### config.mk
export PLATFORM = asap7
export DESIGN_NAME = control_unit
export DESIGN_NICKNAME = d
export VERILOG_FILES = /design/src/rtl/control_unit.sv
export SDC_FILE = /design/constraint.sdc
export NUM_CORES = 1
export LEC_CHECK = 0
export BUFFER_PORTS_ARGS = -buffer_cell BUFx4_ASAP7_75t_R
export CORE_ASPECT_RATIO = 0.6
export CORE_UTILIZATION = 26
export CORNER = BC
export CTS_CLUSTER_DIAMETER = 25
export DETAILED_ROUTE_END_ITERATION = 8
export SLEW_MARGIN = 20
export SYNTH_ARGS = -nofsm -noshare
export SYNTH_HDL_FRONTEND = slang
export SYNTH_SLANG_ARGS = --single-unit
export TNS_END_PERCENT = 100
### constraint.sdc
# times in ps, capacitances in fF
create_clock -name clk -period 190 [get_ports clk]
set_input_delay 28.5 -clock clk [delete_from_list [all_inputs] [get_ports clk]]
set_output_delay 28.5 -clock clk [all_outputs]
set_load 3 [all_outputs]
### src/rtl/control_unit.sv
`timescale 1ns/1ps
`default_nettype none
// ============================================================================
//  Module   : control_unit
//  Purpose  : Fetch/decode/execute sequencer for the 8-bit microcontroller.
//             Drives every datapath load/select strobe and the memory write.
//  Revision : 1.0  initial release
// ============================================================================
module control_unit (
  input  logic       clk,
  input  logic       reset,
  input  logic [7:0] IR,
  input  logic [3:0] CCR_Result,
  output logic       IR_Load,
  output logic       MAR_Load,
  output logic       PC_Load,
  output logic       PC_Inc,
  output logic       A_Load,
  output logic       B_Load,
  output logic [3:0] ALU_Sel,
  output logic       CCR_Load,
  output logic [1:0] Bus1_Sel,
  output logic [1:0] Bus2_Sel,
  output logic       write,
  output logic [4:0] state_dbg
);

  // Opcodes
  localparam logic [7:0] c_LDA_IMM = 8'h86, c_LDA_DIR = 8'h87;
  localparam logic [7:0] c_LDB_IMM = 8'h88, c_LDB_DIR = 8'h89;
  localparam logic [7:0] c_STA_DIR = 8'h96, c_STB_DIR = 8'h97;
  localparam logic [7:0] c_ADD = 8'h42, c_SUB = 8'h43, c_AND = 8'h44, c_OR = 8'h45;
  localparam logic [7:0] c_INCA = 8'h46, c_INCB = 8'h47, c_DECA = 8'h48, c_DECB = 8'h49;
  localparam logic [7:0] c_BRA = 8'h20, c_BMI = 8'h21, c_BPL = 8'h22, c_BEQ = 8'h23;
  localparam logic [7:0] c_BNE = 8'h24, c_BVS = 8'h25, c_BVC = 8'h26, c_BCS = 8'h27;
  localparam logic [7:0] c_BCC = 8'h28;

  // Bus selects
  localparam logic [1:0] c_B1_PC = 2'b00, c_B1_A = 2'b01, c_B1_B = 2'b10;
  localparam logic [1:0] c_B2_ALU = 2'b00, c_B2_BUS1 = 2'b01, c_B2_MEM = 2'b10;

  // Shared sequence states are disambiguated by IR in the next-state logic,
  // so that the strobes themselves depend on the state alone.
  typedef enum logic [4:0] {
    S_FETCH0 = 5'd0,  S_FETCH1 = 5'd1,  S_FETCH2 = 5'd2,  S_DECODE = 5'd3,
    S_OP0    = 5'd4,  S_OP1    = 5'd5,  S_LD2_A  = 5'd6,  S_LD2_B  = 5'd7,
    S_D2     = 5'd8,  S_D3     = 5'd9,  S_D4_A   = 5'd10, S_D4_B   = 5'd11,
    S_ST3_A  = 5'd12, S_ST3_B  = 5'd13, S_ADD    = 5'd14, S_SUB    = 5'd15,
    S_AND    = 5'd16, S_OR     = 5'd17, S_INCA   = 5'd18, S_DECA   = 5'd19,
    S_INCB   = 5'd20, S_DECB   = 5'd21, S_BR0    = 5'd22, S_BR1    = 5'd23,
    S_BR2    = 5'd24
  } state_t;

  state_t r_state;
  state_t w_next_state;
  logic   w_taken;

  assign state_dbg = r_state;

  // State register; reset aborts any instruction in progress
  always_ff @(posedge clk or negedge reset) begin
    if (!reset) r_state <= S_FETCH0;
    else        r_state <= w_next_state;
  end

  // Branch condition from the current flags {N,Z,V,C}
  always_comb begin
    w_taken = 1'b0;
    case (IR)
      c_BRA:   w_taken = 1'b1;
      c_BMI:   w_taken = CCR_Result[3];
      c_BPL:   w_taken = ~CCR_Result[3];
      c_BEQ:   w_taken = CCR_Result[2];
      c_BNE:   w_taken = ~CCR_Result[2];
      c_BVS:   w_taken = CCR_Result[1];
      c_BVC:   w_taken = ~CCR_Result[1];
      c_BCS:   w_taken = CCR_Result[0];
      c_BCC:   w_taken = ~CCR_Result[0];
      default: w_taken = 1'b0;
    endcase
  end

  // Next-state sequencing
  always_comb begin
    w_next_state = S_FETCH0;
    case (r_state)
      S_FETCH0: w_next_state = S_FETCH1;
      S_FETCH1: w_next_state = S_FETCH2;
      S_FETCH2: w_next_state = S_DECODE;
      S_DECODE: begin
        case (IR)
          c_LDA_IMM, c_LDB_IMM, c_LDA_DIR, c_LDB_DIR,
          c_STA_DIR, c_STB_DIR:             w_next_state = S_OP0;
          c_ADD:                            w_next_state = S_ADD;
          c_SUB:                            w_next_state = S_SUB;
          c_AND:                            w_next_state = S_AND;
          c_OR:                             w_next_state = S_OR;
          c_INCA:                           w_next_state = S_INCA;
          c_DECA:                           w_next_state = S_DECA;
          c_INCB:                           w_next_state = S_INCB;
          c_DECB:                           w_next_state = S_DECB;
          c_BRA, c_BMI, c_BPL, c_BEQ, c_BNE,
          c_BVS, c_BVC, c_BCS, c_BCC:       w_next_state = S_BR0;
          default:                          w_next_state = S_FETCH0;
        endcase
      end
      S_OP0: w_next_state = S_OP1;
      S_OP1: begin
        case (IR)
          c_LDA_IMM:                                  w_next_state = S_LD2_A;
          c_LDB_IMM:                                  w_next_state = S_LD2_B;
          c_LDA_DIR, c_LDB_DIR, c_STA_DIR, c_STB_DIR: w_next_state = S_D2;
          default:                                    w_next_state = S_FETCH0;
        endcase
      end
      S_D2: begin
        case (IR)
          c_LDA_DIR, c_LDB_DIR: w_next_state = S_D3;
          c_STA_DIR:            w_next_state = S_ST3_A;
          c_STB_DIR:            w_next_state = S_ST3_B;
          default:              w_next_state = S_FETCH0;
        endcase
      end
      S_D3: begin
        case (IR)
          c_LDA_DIR: w_next_state = S_D4_A;
          c_LDB_DIR: w_next_state = S_D4_B;
          default:   w_next_state = S_FETCH0;
        endcase
      end
      S_BR0:   w_next_state = S_BR1;
      S_BR1:   w_next_state = S_BR2;
      default: w_next_state = S_FETCH0;
    endcase
  end

  // Strobe decode; everything is held low while reset is asserted
  always_comb begin
    IR_Load  = 1'b0;
    MAR_Load = 1'b0;
    PC_Load  = 1'b0;
    PC_Inc   = 1'b0;
    A_Load   = 1'b0;
    B_Load   = 1'b0;
    ALU_Sel  = 4'b0000;
    CCR_Load = 1'b0;
    Bus1_Sel = c_B1_PC;
    Bus2_Sel = c_B2_ALU;
    write    = 1'b0;
    if (reset) begin
      case (r_state)
        S_FETCH0, S_OP0, S_BR0: begin
          Bus1_Sel = c_B1_PC;
          Bus2_Sel = c_B2_BUS1;
          MAR_Load = 1'b1;
        end
        S_FETCH1, S_OP1: PC_Inc = 1'b1;
        S_FETCH2: begin
          Bus2_Sel = c_B2_MEM;
          IR_Load  = 1'b1;
        end
        S_LD2_A, S_D4_A: begin
          Bus2_Sel = c_B2_MEM;
          A_Load   = 1'b1;
        end
        S_LD2_B, S_D4_B: begin
          Bus2_Sel = c_B2_MEM;
          B_Load   = 1'b1;
        end
        S_D2: begin
          Bus2_Sel = c_B2_MEM;
          MAR_Load = 1'b1;
        end
        S_ST3_A: begin
          Bus1_Sel = c_B1_A;
          write    = 1'b1;
        end
        S_ST3_B: begin
          Bus1_Sel = c_B1_B;
          write    = 1'b1;
        end
        S_ADD, S_SUB, S_AND, S_OR, S_INCA, S_DECA: begin
          Bus1_Sel = c_B1_A;
          Bus2_Sel = c_B2_ALU;
          A_Load   = 1'b1;
          CCR_Load = 1'b1;
          case (r_state)
            S_SUB:   ALU_Sel = 4'b0001;
            S_AND:   ALU_Sel = 4'b0010;
            S_OR:    ALU_Sel = 4'b0011;
            S_INCA:  ALU_Sel = 4'b0100;
            S_DECA:  ALU_Sel = 4'b0101;
            default: ALU_Sel = 4'b0000;
          endcase
        end
        S_INCB, S_DECB: begin
          Bus1_Sel = c_B1_B;
          Bus2_Sel = c_B2_ALU;
          B_Load   = 1'b1;
          CCR_Load = 1'b1;
          ALU_Sel  = (r_state == S_INCB) ? 4'b0100 : 4'b0101;
        end
        S_BR2: begin
          // Taken: datapath adds the fetched offset to the PC (operand address)
          if (w_taken) begin
            PC_Load  = 1'b1;
            Bus2_Sel = c_B2_MEM;
          end else begin
            PC_Inc   = 1'b1;
          end
        end
        default: ;
      endcase
    end
  end

endmodule
`default_nettype wire

# Word level (Yosys, flattened, before mapping)
# Index checks and enable logic that the tools add are counted.
# Widths: inputs -> output; s select.
# classes
n_mux,33
n_eq_ne,47
n_bitwise,4
reduce_logical,17
# ops
op,count
$pmux 5 s10,2
$eq 8x6->1 const B,9
$eq 8x7->1 const B,8
$eq 8x8->1 const B,6
$eq 5x5->1 const B,9
$eq 5x4->1 const B,8
$pmux 4 s3,2
$eq 5x3->1 const B,4
$mux 1,18
$reduce_or 6->1,3
$reduce_or 8->1,2
$pmux 3 s5,1
$reduce_or 4->1,3
$eq 5x2->1 const B,2
$pmux 1 s9,1
$reduce_or 9->1,1
$pmux 4 s2,1
$reduce_or 2->1,4
$reduce_or 7->1,1
$mux 2,3
$pmux 2 s3,1
$pmux 3 s2,1
$reduce_or 3->1,2
$eq 5x1->1 const B,1
5 further kinds,8
# word_totals
reg_bits,5
output_inout_bits,21
input_bits,14

# Depth between registers and ports, before layout
# Gate-level depths: netlist of run 1.
# logic_depth
ltp_word,5
ltp_mapped,7
depth_no_buf,5

# Least setup slack after synthesis of run 1
# Ideal clock, no wire load.
# synth_path
kind,register to output
start,"register r_state[3], in the netlist state_dbg[3]"
end,output port MAR_Load
slack_ps,8.0
path_stages_with_launch,8
path_buffers,2
t_arrival_ps,153.5
path_cell_list,DFFASRHQNx1 BUFx3 INVx4 OR4x1 INVx1 OA211x2 BUFx3 AO21x1
# synth_via
elab_chain_len,4
elab_cells_between_ends,7
# synth_lines
element,line,source
"start, declared",54,state_t r_state;
"start signal, assigned",63,else r_state <= w_next_state;
"$eq 5x4->1, or another cell as far along",151,case (r_state)
$reduce_or 4->1 (no line) (*),n/a,
$mux 1 (*),151,
$mux 1 (*),150,if (reset) begin
"end, declared",15,"output logic MAR_Load,"
# Mark *: on every way between the ends. The rest lies on a longest branch, timed or not.

# Worst setup path after layout of run 1
# layout_path
start,"register r_state[1], in the netlist state_dbg[1]"
end,output port B_Load
# layout_via
elab_chain_len,4
elab_cells_between_ends,7
# layout_lines
element,line,source
"$eq 5x5->1, or another cell as far along",151,
$reduce_or 4->1 (no line) (*),n/a,
$mux 1 (*),151,
$mux 1 (*),150,
"end, declared",19,"output logic B_Load,"
# Marks and branches as above.

==> impl_metrics.sql, run 1 <==
INSERT INTO impl_metrics (metric_group, metric, value, unit) VALUES
('status', 'status', 'complete, but fails checks', ''),
('status', 'violated_checks', 'negative setup slack', ''),
('power_and_ir_drop', 'power_leakage', '18.7', 'nW'),
('grt', 'global_route.usage.m2', '0.154', ''),
('clock_network', 'cts-htree-levels', '1', ''),
('placed_design', 'place_ws', '-2.67', 'ps'),
('final_layout', 'multiInputGateArea', '11.5', 'µm²'),
('clock_network', 'clk_pin_slew', '9', 'ps'),
('clock_network', 'cts-buffers-inserted', '3', ''),
('logic_synthesis', 'synthesized_area_divided_by_synthesized_cell_count', '0.109', 'µm²'),
('timing', 'worst_slack', '-13.3', 'ps'),
('power_and_ir_drop', 'p_int', '0.288', 'mW'),
('grt', 'global_route.peak_usage_layer', 'M2', ''),
('logic_synthesis', 'netlist-cell-type-count', '40', ''),
('detailed_routing', 'first_pass_iters', '4', ''),
('setup_path', 'critPathLaunchType', 'flop', ''),
('placed_design', 'dp_hpwl', '317', 'µm'),
('setup_path', 'path_class', 'flop to output port', ''),
('detailed_routing', 'drt_m2_wl', '182', 'µm'),
('power_and_ir_drop', 'power_after_layout', '0.485', 'mW'),
('grt', 'grt_pass1_vias', '1520', ''),
('timing', 'worstMarginPinSlew', '36.4', 'ps'),
('grt', 'grt_first_pass_wirelength', '693', 'µm'),
('timing', 'max-slew-margin-rel', '0.886', ''),
('power_and_ir_drop', 'power-per-cell-area', '20600', 'nW/µm²'),
('power_and_ir_drop', 'pwr-share-clk', '0.091', ''),
('logic_synthesis', 'synth.cell_area', '15.1', 'µm²'),
('setup_path', 'worst_path_max_delay_cell', 'DFFASRHQNx1', ''),
('final_layout', 'layout.filler_cells', '297', ''),
('grt', 'grt.m4_usage', '0.0200', ''),
('grt', 'grt_usage', '0.0575', ''),
('clock_network', 'clock-sinks', '5', ''),
('grt', 'grt_overflow_total', '0', ''),
('setup_path', 'cp_slowest_stage_delay', '42', 'ps'),
('timing', 'rsz0062_at_grt', 'yes', ''),
('setup_path', 'worstPathCellList', 'BUFx6f -> INVx5 -> AND3x4 -> AO21x1 -> AO22x1 -> AND2x2 -> BUFx6f', ''),
('timing', 'worst_hold_slack', '3.99', 'ps'),
('power_and_ir_drop', 'swShare', '0.406', ''),
('detailed_routing', 'route.detailed.vias_per_inst', '6.71', ''),
('power_and_ir_drop', 'p_comb_frac', '0.805', ''),
('final_layout', 'num_antenna_cells', '0', ''),
('logic_synthesis', 'yosys_register_bits', '5', ''),
('setup_path', 'cp_common_cell', 'BUFx6f', ''),
('die', 'die-area', '93.6', 'µm²'),
('worst_hold_path', 'min_path_type', 'input pin to async pin', ''),
('clock_network', 'tritoncts', 'done', ''),
('detailed_routing', 'totalWireLength', '432', 'µm'),
('final_layout', 'net_count_final', '220', ''),
('logic_synthesis', 'cells_after_synth', '139', ''),
('detailed_routing', 'route.antenna.remaining_nets', '0', ''),
('power_and_ir_drop', 'power.net_switching', '0.197', 'mW'),
('grt', 'grt_max_degree', '20', ''),
('timing', 'finalSetupViolations', '12', ''),
('clock_network', 'clock_tree.buffer_depth', '2', ''),
('die', 'die_height', '7.90', 'µm'),
('detailed_routing', 'drcViolationCount', '0', ''),
('final_layout', 'layout_commonest_cell', 'BUFx3', ''),
('timing', 'timing.final.crit_period', '203', 'ps'),
('setup_path', 'worst_ep_required_time', '162', 'ps'),
('detailed_routing', 'avgRoutedWirePerCell', '1.75', 'µm'),
('power_and_ir_drop', 'ir_drop', '8.10', 'mV'),
('clock_network', 'clockRootBuffer', 'BUFx2', ''),
('final_layout', 'area.growth.synth_to_final', '55.8', '%'),
('placed_design', 'gpl.final_weighted_congestion', '0.551', ''),
('final_layout', 'largest_register_ffs', '5', ''),
('logic_synthesis', 'synth_top_flop_cell', 'DFFASRHQNx1', ''),
('power_and_ir_drop', 'p_seq_frac', '0.103', ''),
('clock_network', 'insertion_delay', '26', 'ps'),
('die', 'start_util', '0.273', ''),
('die', 'floorplan.io_pins', '35', ''),
('die', 'rows', '21', '');
path summary, 6_finish.rpt:
check,startpoint,to,slack [ps],cells past startpoint
max,state_dbg[1],B_Load,-13,7
min,reset,state_dbg[4],4,1
max reg2reg,state_dbg[1],state_dbg[3],10,7
min reg2reg,state_dbg[0],state_dbg[3],73,3
max in group asynchronous,reset,state_dbg[0],174,1
min in group clk,IR[3],state_dbg[4],61,5
routing by layer:
layer | vias up | share of wire
M7 | - | 0
M6 | 0 | 0
M5 | 0 | 0.039
M4 | 27 | 0.14
M3 | 123 | 0.40
M2 | 867 | 0.42
M1 | 640 | -
metrics by stage:
step                cell area [µm²]  TNS [ps]   util  std cells
finish                         23.5      -105  0.425        247
global route                   23.5      -163  0.425        247
CTS                            23.4     -89.0  0.421        247
global placement               20.5     -2.18  0.369        225
floorplan                      15.3         0      -        143
detailed placement             20.5     -2.67  0.369        225
cell usage after synthesis (2+ instances only):
cell type,number,share of area
AND2x2,9,0.052
AND3x1,18,0.10
AND3x2,3,0.020
AND4x1,7,0.047
AND5x1,3,0.023
AO21x1,11,0.064
AO221x2,2,0.021
AO32x1,5,0.039
BUFx2,3,0.014
BUFx3,3,0.017
BUFx4f,3,0.023
DFFASRHQNx1,5,0.13
INVx1,11,0.032
INVx2,3,0.012
INVx5,2,0.014
NOR2x1,4,0.023
NOR2x2,2,0.019
OA211x2,7,0.054
OA21x2,7,0.047
OAI21x1,2,0.015
OAI22x1,2,0.019
OR2x2,2,0.012
OR3x1,4,0.023
OR4x1,3,0.020
OR4x2,2,0.015
XOR2x2,2,0.021
power by group through the flow:
stage	logic [mW]	registers (mW)	clock network, mW
global route	0.403	0.0505	0.0475
global placement	0.316	0.0589	0
floorplan	0.231	0.0556	0
detailed placement	0.316	0.0593	0
CTS	0.383	0.0499	0.0452
finish	0.390	0.0500	0.0443
area by class of cell:
type,count,area share
clock buffer,4,0.0124
inverter,17,0.0434
sequential,5,0.0805
timing repair buffer,69,0.312
tie,6,0.0112
tap,42,0.0520
multi-input combinational,104,0.488
critical path: cells and delay by family, from the launching register on:
kind	cells	cell delay, ps
flops	1	42
buf+inv	3	36
simple gates	2	35
compound gates	2	33
cell families after synthesis:
family / Yosys count / share of synthesized area
AOI/OAI and AO/OA: 40 / 0.304
xor gates and xnor gates: 3 / 0.0319
and+or+nand+nor: 60 / 0.385
other: 2 / 0.00579
buffers and inverters: 28 / 0.139
adders and majority gates: 1 / 0.00869
DFF: 5 / 0.125
repair_timing:
item	CTS	global route
gates resized for setup	31	4
setup buffers	18	0
setup endpoints to repair	14	14
pin swaps	9	7
cloned	0	0
hold buffers	0	0
No activity file was read; power rests on OpenSTA's default activity.
==> run 2: changes to the inputs <==
- clock period: 190 -> 250 ps (I/O delays scaled with it)
==> impl_metrics.sql, run 2 (synthesized netlist as in run 1, its figures left out) <==
INSERT INTO impl_metrics (metric_group, metric, value, unit) VALUES
('status', 'status', 'finished, final reports clean', ''),
('final_layout', 'layout_common_cells', 'BUFx4 (33), AND3x1 (18), INVx1 (11), AO21x1 (11), AND2x2 (9)', ''),
('timing', 'worst_slack', '10.8', 'ps'),
('placed_design', 'dp_hpwl', '297', 'µm'),
('detailed_routing', 'total_via_count_in_the_routed_design', '1524', ''),
('grt', 'grt_usage', '0.0483', ''),
('power_and_ir_drop', 'ir_drop', '4.38', 'mV'),
('timing', 'rsz0062_at_grt', 'no', ''),
('setup_path', 'path_class', 'flop to output port', ''),
('die', 'start_util', '0.273', ''),
('timing', 'max-slew-margin-rel', '0.781', ''),
('timing', 'number_of_hold_slack_violations_in_the_final_timing_report', '0', ''),
('setup_path', 'worstPathCellList', 'INVx2 -> AND3x1 -> AO21x1 -> AO22x1 -> AND2x2 -> BUFx4', ''),
('detailed_routing', 'avgRoutedWirePerCell', '1.71', 'µm'),
('setup_path', 'cp-endpoint', 'B_Load', ''),
('timing', 'clock_skew', '1.22', 'ps'),
('timing', 'worst_hold_slack', '13.4', 'ps'),
('setup_path', 'reg2reg_slack', '56', 'ps'),
('die', 'chipWidth', '11.8', 'µm'),
('detailed_routing', 'route.antenna.remaining_nets', '0', ''),
('placed_design', 'placement.io_buffers', '33', ''),
('timing', 'worstMarginPinSlew', '70.1', 'ps'),
('clock_network', 'tritoncts', 'done', ''),
('setup_path', 'critPathLaunchType', 'flop', ''),
('timing', 'layout_worst_path_cycle_share', '0.957', ''),
('clock_network', 'clk_pin_slew', '9', 'ps'),
('timing', 'report.final.slew_viol_count', '0', ''),
('die', 'die_height', '7.90', 'µm'),
('die', 'rows', '21', ''),
('grt', 'grt_pass1_vias', '1297', ''),
('detailed_routing', 'drt_iter0_markers', '14', ''),
('run', 'timing.max_cap.violations', '0', ''),
('setup_path', 'timing.critical_path.to_type', 'output port', ''),
('setup_path', 'cp_max_fo', '10', ''),
('setup_path', 'worst_ep_required_time', '213', 'ps'),
('clock_network', 'cts_repair_resize_count', '0', ''),
('clock_network', 'cts-htree-levels', '1', ''),
('final_layout', 'area.growth.synth_to_final', '29.3', '%'),
('timing', 'timing.final.crit_period', '239', 'ps'),
('final_layout', 'final_layout_size_suffix_gt1_frac', '0.520', ''),
('placed_design', 'gpl.final_weighted_congestion', '0.554', ''),
('timing', 'finalSetupViolations', '0', ''),
('setup_path', 'ff2ff_path_depth', '5', ''),
('setup_path', 'worst_path_max_delay_cell', 'DFFASRHQNx1', ''),
('power_and_ir_drop', 'power-per-cell-area', '15300', 'nW/µm²'),
('placed_design', 'place_ws', '31.0', 'ps'),
('worst_hold_path', 'min_path_type', 'input pin to async pin', ''),
('grt', 'grt_overflow_total', '0', ''),
('clock_network', 'clock-sinks', '5', ''),
('grt', 'grt_max_degree', '20', ''),
('grt', 'grt_first_pass_wirelength', '585', 'µm'),
('clock_network', 'postCtsSetupBuffers', '0', ''),
('detailed_routing', 'totalWireLength', '372', 'µm'),
('timing', 'setup_total_negative_slack', '0', 'ps'),
('setup_path', 'crit_start', 'state_dbg[1]', ''),
('clock_network', 'cts-buffers-inserted', '3', ''),
('final_layout', 'largest_register_ffs', '5', ''),
('clock_network', 'clock_tree.buffer_depth', '2', ''),
('final_layout', 'layout_commonest_cell', 'BUFx4', ''),
('final_layout', 'num_antenna_cells', '0', ''),
('clock_network', 'insertion_delay', '26', 'ps'),
('detailed_routing', 'drcViolationCount', '0', ''),
('setup_path', 'worstReg2RegEnd', 'state_dbg[3]', ''),
('detailed_routing', 'first_pass_iters', '2', ''),
('detailed_routing', 'route.detailed.vias_per_inst', '7.02', ''),
('final_layout', 'net_count_final', '190', ''),
('power_and_ir_drop', 'power_leakage', '13.5', 'nW'),
('setup_path', 'cp.arrival', '202', 'ps'),
('timing', 'fmax', '4180', 'MHz'),
('setup_path', 'cp_slowest_stage_delay', '65', 'ps'),
('die', 'core_area', '55.4', 'µm²'),
('die', 'floorplan.io_pins', '35', ''),
('clock_network', 'post_cts_hold_buffer_count', '0', ''),
('clock_network', 'clockRootBuffer', 'BUFx2', ''),
('die', 'die-area', '93.6', 'µm²'),
('setup_path', 'source_of_the_worst_register_to_register_timing_path', 'state_dbg[1]', '');
==> run 2: cell count changes in the layout (fill, tap and decap cells not counted), sizes merged <==
cell,before,now
BUF,73,43
==> run 2: stage by stage <==
| step | util | instance area, µm² | total power [mW] | std cells |
|---|---|---|---|---|
| after floorplan | - | 15.3 | 0.218 | 143 |
| after global placement | 0.347 | 19.2 | 0.266 | 213 |
| after detailed placement | 0.347 | 19.2 | 0.265 | 213 |
| after CTS | 0.353 | 19.5 | 0.299 | 217 |
| after global routing | 0.353 | 19.5 | 0.309 | 217 |
| final | 0.353 | 19.5 | 0.299 | 217 |
==> run 2: how the worst min path moves through the flow <==
stage | startpoint | end | cells past startpoint | slack (ps)
4_1_cts | reset | state_dbg[2] | 1 | 13
3_5_place_dp | reset | state_dbg[3] | 1 | 47
3_3_place_gp | reset | state_dbg[4] | 1 | 47
6_report | reset | state_dbg[2] | 1 | 13
2_1_floorplan | reset | state_dbg[0] | 0 | 21
5_1_grt | reset | state_dbg[0] | 1 | 13
==> run 2: metal layers <==
metal	global-route usage	wire (µm)	part of all wire	vias up
M5	0.0176	20	0.054	0
M3	0.0798	145	0.39	143
M7	0	0	0	-
M4	0.0187	57	0.15	26
M6	0	0	0	0
M2	0.122	148	0.40	775
M1	-	-	-	580
==> run 2: final cells by class <==
class / instances / area, µm²
Clock buffer: 4 / 0.292
Multi-Input combinational cell: 104 / 11.0
Tap cell: 42 / 1.22
Inverter: 17 / 0.948
Sequential cell: 5 / 1.90
Tie cell: 6 / 0.262
Fill cell: 293 / 35.9
Timing Repair Buffer: 39 / 3.89
==> run 2: worst max-delay path, delay by kind of cell (launching register included) <==
kind            cells  cell delay (ps)
compound gates      2               28
buf+inv             2               40
flops               1               65
simple gates        2               40
==> run 2: power by group <==
group	internal (mW)	switching, mW	leakage, nW
clock network	0.0209	0.0124	0.174
logic	0.115	0.0950	12.8
registers	0.0341	0.0214	0.539
total	0.170	0.129	13.5
==> run 3: changes to the inputs <==
- PLACE_DENSITY: unset -> 0.56
==> impl_metrics.sql, run 3 (synthesized netlist as in run 1, its figures left out) <==
INSERT INTO impl_metrics (metric_group, metric, value, unit) VALUES
('status', 'status', 'finished, final reports clean', ''),
('final_layout', 'final_layout_size_suffix_gt1_frac', '0.520', ''),
('setup_path', 'critPathLaunchType', 'flop', ''),
('die', 'core_area', '55.4', 'µm²'),
('clock_network', 'insertion_delay', '26', 'ps'),
('timing', 'rsz0062_at_grt', 'no', ''),
('placed_design', 'gpl.final_weighted_congestion', '0.545', ''),
('timing', 'worstMarginPinSlew', '69.7', 'ps'),
('grt', 'grt_pass1_vias', '1368', ''),
('detailed_routing', 'routed-wl-m3', '141', 'µm'),
('setup_path', 'cp_max_fo', '10', ''),
('timing', 'number_of_hold_slack_violations_in_the_final_timing_report', '0', ''),
('detailed_routing', 'route.antenna.remaining_nets', '0', ''),
('detailed_routing', 'drt_iter0_markers', '24', ''),
('clock_network', 'postCtsSetupBuffers', '0', ''),
('setup_path', 'worst_path_max_delay_cell', 'DFFASRHQNx1', ''),
('clock_network', 'clk_pin_slew', '8', 'ps'),
('timing', 'layout_worst_path_cycle_share', '0.949', ''),
('final_layout', 'num_antenna_cells', '0', ''),
('power_and_ir_drop', 'power_leakage', '13.5', 'nW'),
('die', 'die-area', '93.6', 'µm²'),
('timing', 'timing.final.crit_period', '237', 'ps'),
('detailed_routing', 'total_via_count_in_the_routed_design', '1507', ''),
('final_layout', 'finish.utilization', '0.353', ''),
('setup_path', 'cp.arrival', '200', 'ps'),
('detailed_routing', 'totalWireLength', '379', 'µm'),
('setup_path', 'reg2reg_slack', '57', 'ps'),
('detailed_routing', 'first_pass_iters', '2', ''),
('grt', 'grt_first_pass_wirelength', '613', 'µm'),
('timing', 'max-slew-margin-rel', '0.782', ''),
('die', 'rows', '21', ''),
('die', 'start_util', '0.273', ''),
('clock_network', 'clockRootBuffer', 'BUFx2', ''),
('setup_path', 'critical-path-top-delay-family', 'flip-flops', ''),
('power_and_ir_drop', 'power_after_layout', '0.298', 'mW'),
('power_and_ir_drop', 'ir_drop', '5.38', 'mV'),
('final_layout', 'layout.cells.non_filler', '217', ''),
('die', 'chipWidth', '11.8', 'µm'),
('setup_path', 'worst_ep_required_time', '213', 'ps'),
('setup_path', 'cp_num_buf_inv', '2', ''),
('timing', 'setup_total_negative_slack', '0', 'ps'),
('die', 'die_height', '7.90', 'µm'),
('timing', 'report.final.slew_viol_count', '0', ''),
('final_layout', 'layout_common_cells', 'BUFx4 (33), AND3x1 (18), INVx1 (11), AO21x1 (11), AND2x2 (9)', ''),
('timing', 'finalSetupViolations', '0', ''),
('placed_design', 'placedCellCount', '213', ''),
('final_layout', 'area.growth.synth_to_final', '29.3', '%'),
('grt', 'grt_usage', '0.0501', ''),
('setup_path', 'cp_slowest_stage_delay', '64', 'ps'),
('timing', 'worst_hold_slack', '13.2', 'ps'),
('run', 'timing.max_cap.violations', '0', ''),
('detailed_routing', 'routed-wl-m4', '41', 'µm'),
('final_layout', 'largest_register_ffs', '5', ''),
('worst_hold_path', 'min_path_type', 'input pin to async pin', ''),
('detailed_routing', 'drcViolationCount', '0', ''),
('power_and_ir_drop', 'power-per-cell-area', '15300', 'nW/µm²'),
('final_layout', 'layout_commonest_cell', 'BUFx4', ''),
('detailed_routing', 'avgRoutedWirePerCell', '1.75', 'µm'),
('clock_network', 'tritoncts', 'done', ''),
('grt', 'grt_max_degree', '20', ''),
('clock_network', 'cts-htree-levels', '1', ''),
('setup_path', 'source_of_the_worst_register_to_register_timing_path', 'state_dbg[1]', ''),
('placed_design', 'dp_hpwl', '303', 'µm'),
('placed_design', 'placement.io_buffers', '33', ''),
('die', 'floorplan.io_pins', '35', ''),
('final_layout', 'net_count_final', '190', ''),
('timing', 'fmax', '4220', 'MHz'),
('clock_network', 'post_cts_hold_buffer_count', '0', ''),
('detailed_routing', 'route.detailed.vias_per_inst', '6.94', ''),
('setup_path', 'path_class', 'flop to output port', ''),
('setup_path', 'worstPathCellList', 'INVx2 -> AND3x1 -> AO21x1 -> AO22x1 -> AND2x2 -> BUFx4', ''),
('clock_network', 'clock_tree.buffer_depth', '2', ''),
('grt', 'grt_overflow_total', '0', ''),
('clock_network', 'cts-buffers-inserted', '3', ''),
('setup_path', 'ff2ff_path_depth', '5', ''),
('clock_network', 'cts_repair_resize_count', '0', ''),
('timing', 'clock_skew', '0.907', 'ps'),
('setup_path', 'timing.critical_path.to_type', 'output port', ''),
('setup_path', 'worstReg2RegEnd', 'state_dbg[3]', ''),
('detailed_routing', 'drt_m2_wl', '175', 'µm'),
('clock_network', 'clock-sinks', '5', '');
[run 3: cell counts in the layout (fill, tap and decap cells not counted)]
Identical to the previous run, type by type.
[run 3: layer usage]
| layer | share of wire | track usage |
|---|---|---|
| M2 | 0.46 | 0.135 |
| M3 | 0.37 | 0.0784 |
| M4 | 0.11 | 0.0152 |
| M5 | 0.055 | 0.0171 |
| M6 | 0 | 0 |
| M7 | 0 | 0 |
[run 3: worst max-delay path by stage]
stage / startpoint / end / slack (ps) / cells past startpoint
6_report: state_dbg[1] / B_Load / 13 / 6
3_3_place_gp: IR[2] / Bus2_Sel[1] / 33 / 7
2_1_floorplan: state_dbg[3] / MAR_Load / 59 / 7
5_1_grt: state_dbg[1] / B_Load / 6 / 6
4_1_cts: state_dbg[1] / B_Load / 13 / 6
3_5_place_dp: IR[2] / Bus2_Sel[1] / 32 / 7
[run 3: metrics by stage]
stage,setup slack [ps],area [µm²]
after floorplan,59.0,15.3
after global placement,32.7,19.2
after detailed placement,32.0,19.2
after CTS,13.3,19.5
after global routing,5.95,19.5
final,12.8,19.5
[run 3: report_power, final]
part / total, mW / internal (mW) / switching (mW)
sequential: 0.0547 / 0.0341 / 0.0206
clock: 0.0325 / 0.0209 / 0.0116
combinational: 0.211 / 0.115 / 0.0963
[run 3: layout make-up]
| class | count | area, µm² |
|---|---|---|
| fillers | 290 | 35.9 |
| well taps | 42 | 1.22 |
| multi-input cells | 104 | 11.0 |
| tie cells | 6 | 0.262 |
| repair buffers | 39 | 3.89 |
| clock buffers | 4 | 0.292 |
| flip-flops and latches | 5 | 1.90 |
| inverters | 17 | 0.948 |
[run 3: worst reg2reg max path, stage by stage (launching register included)]
cell and delay [ps]:
DFFASRHQNx1 64, INVx2 24, AND3x1 26, AND3x2 26, AO32x1 22, AO221x2 18
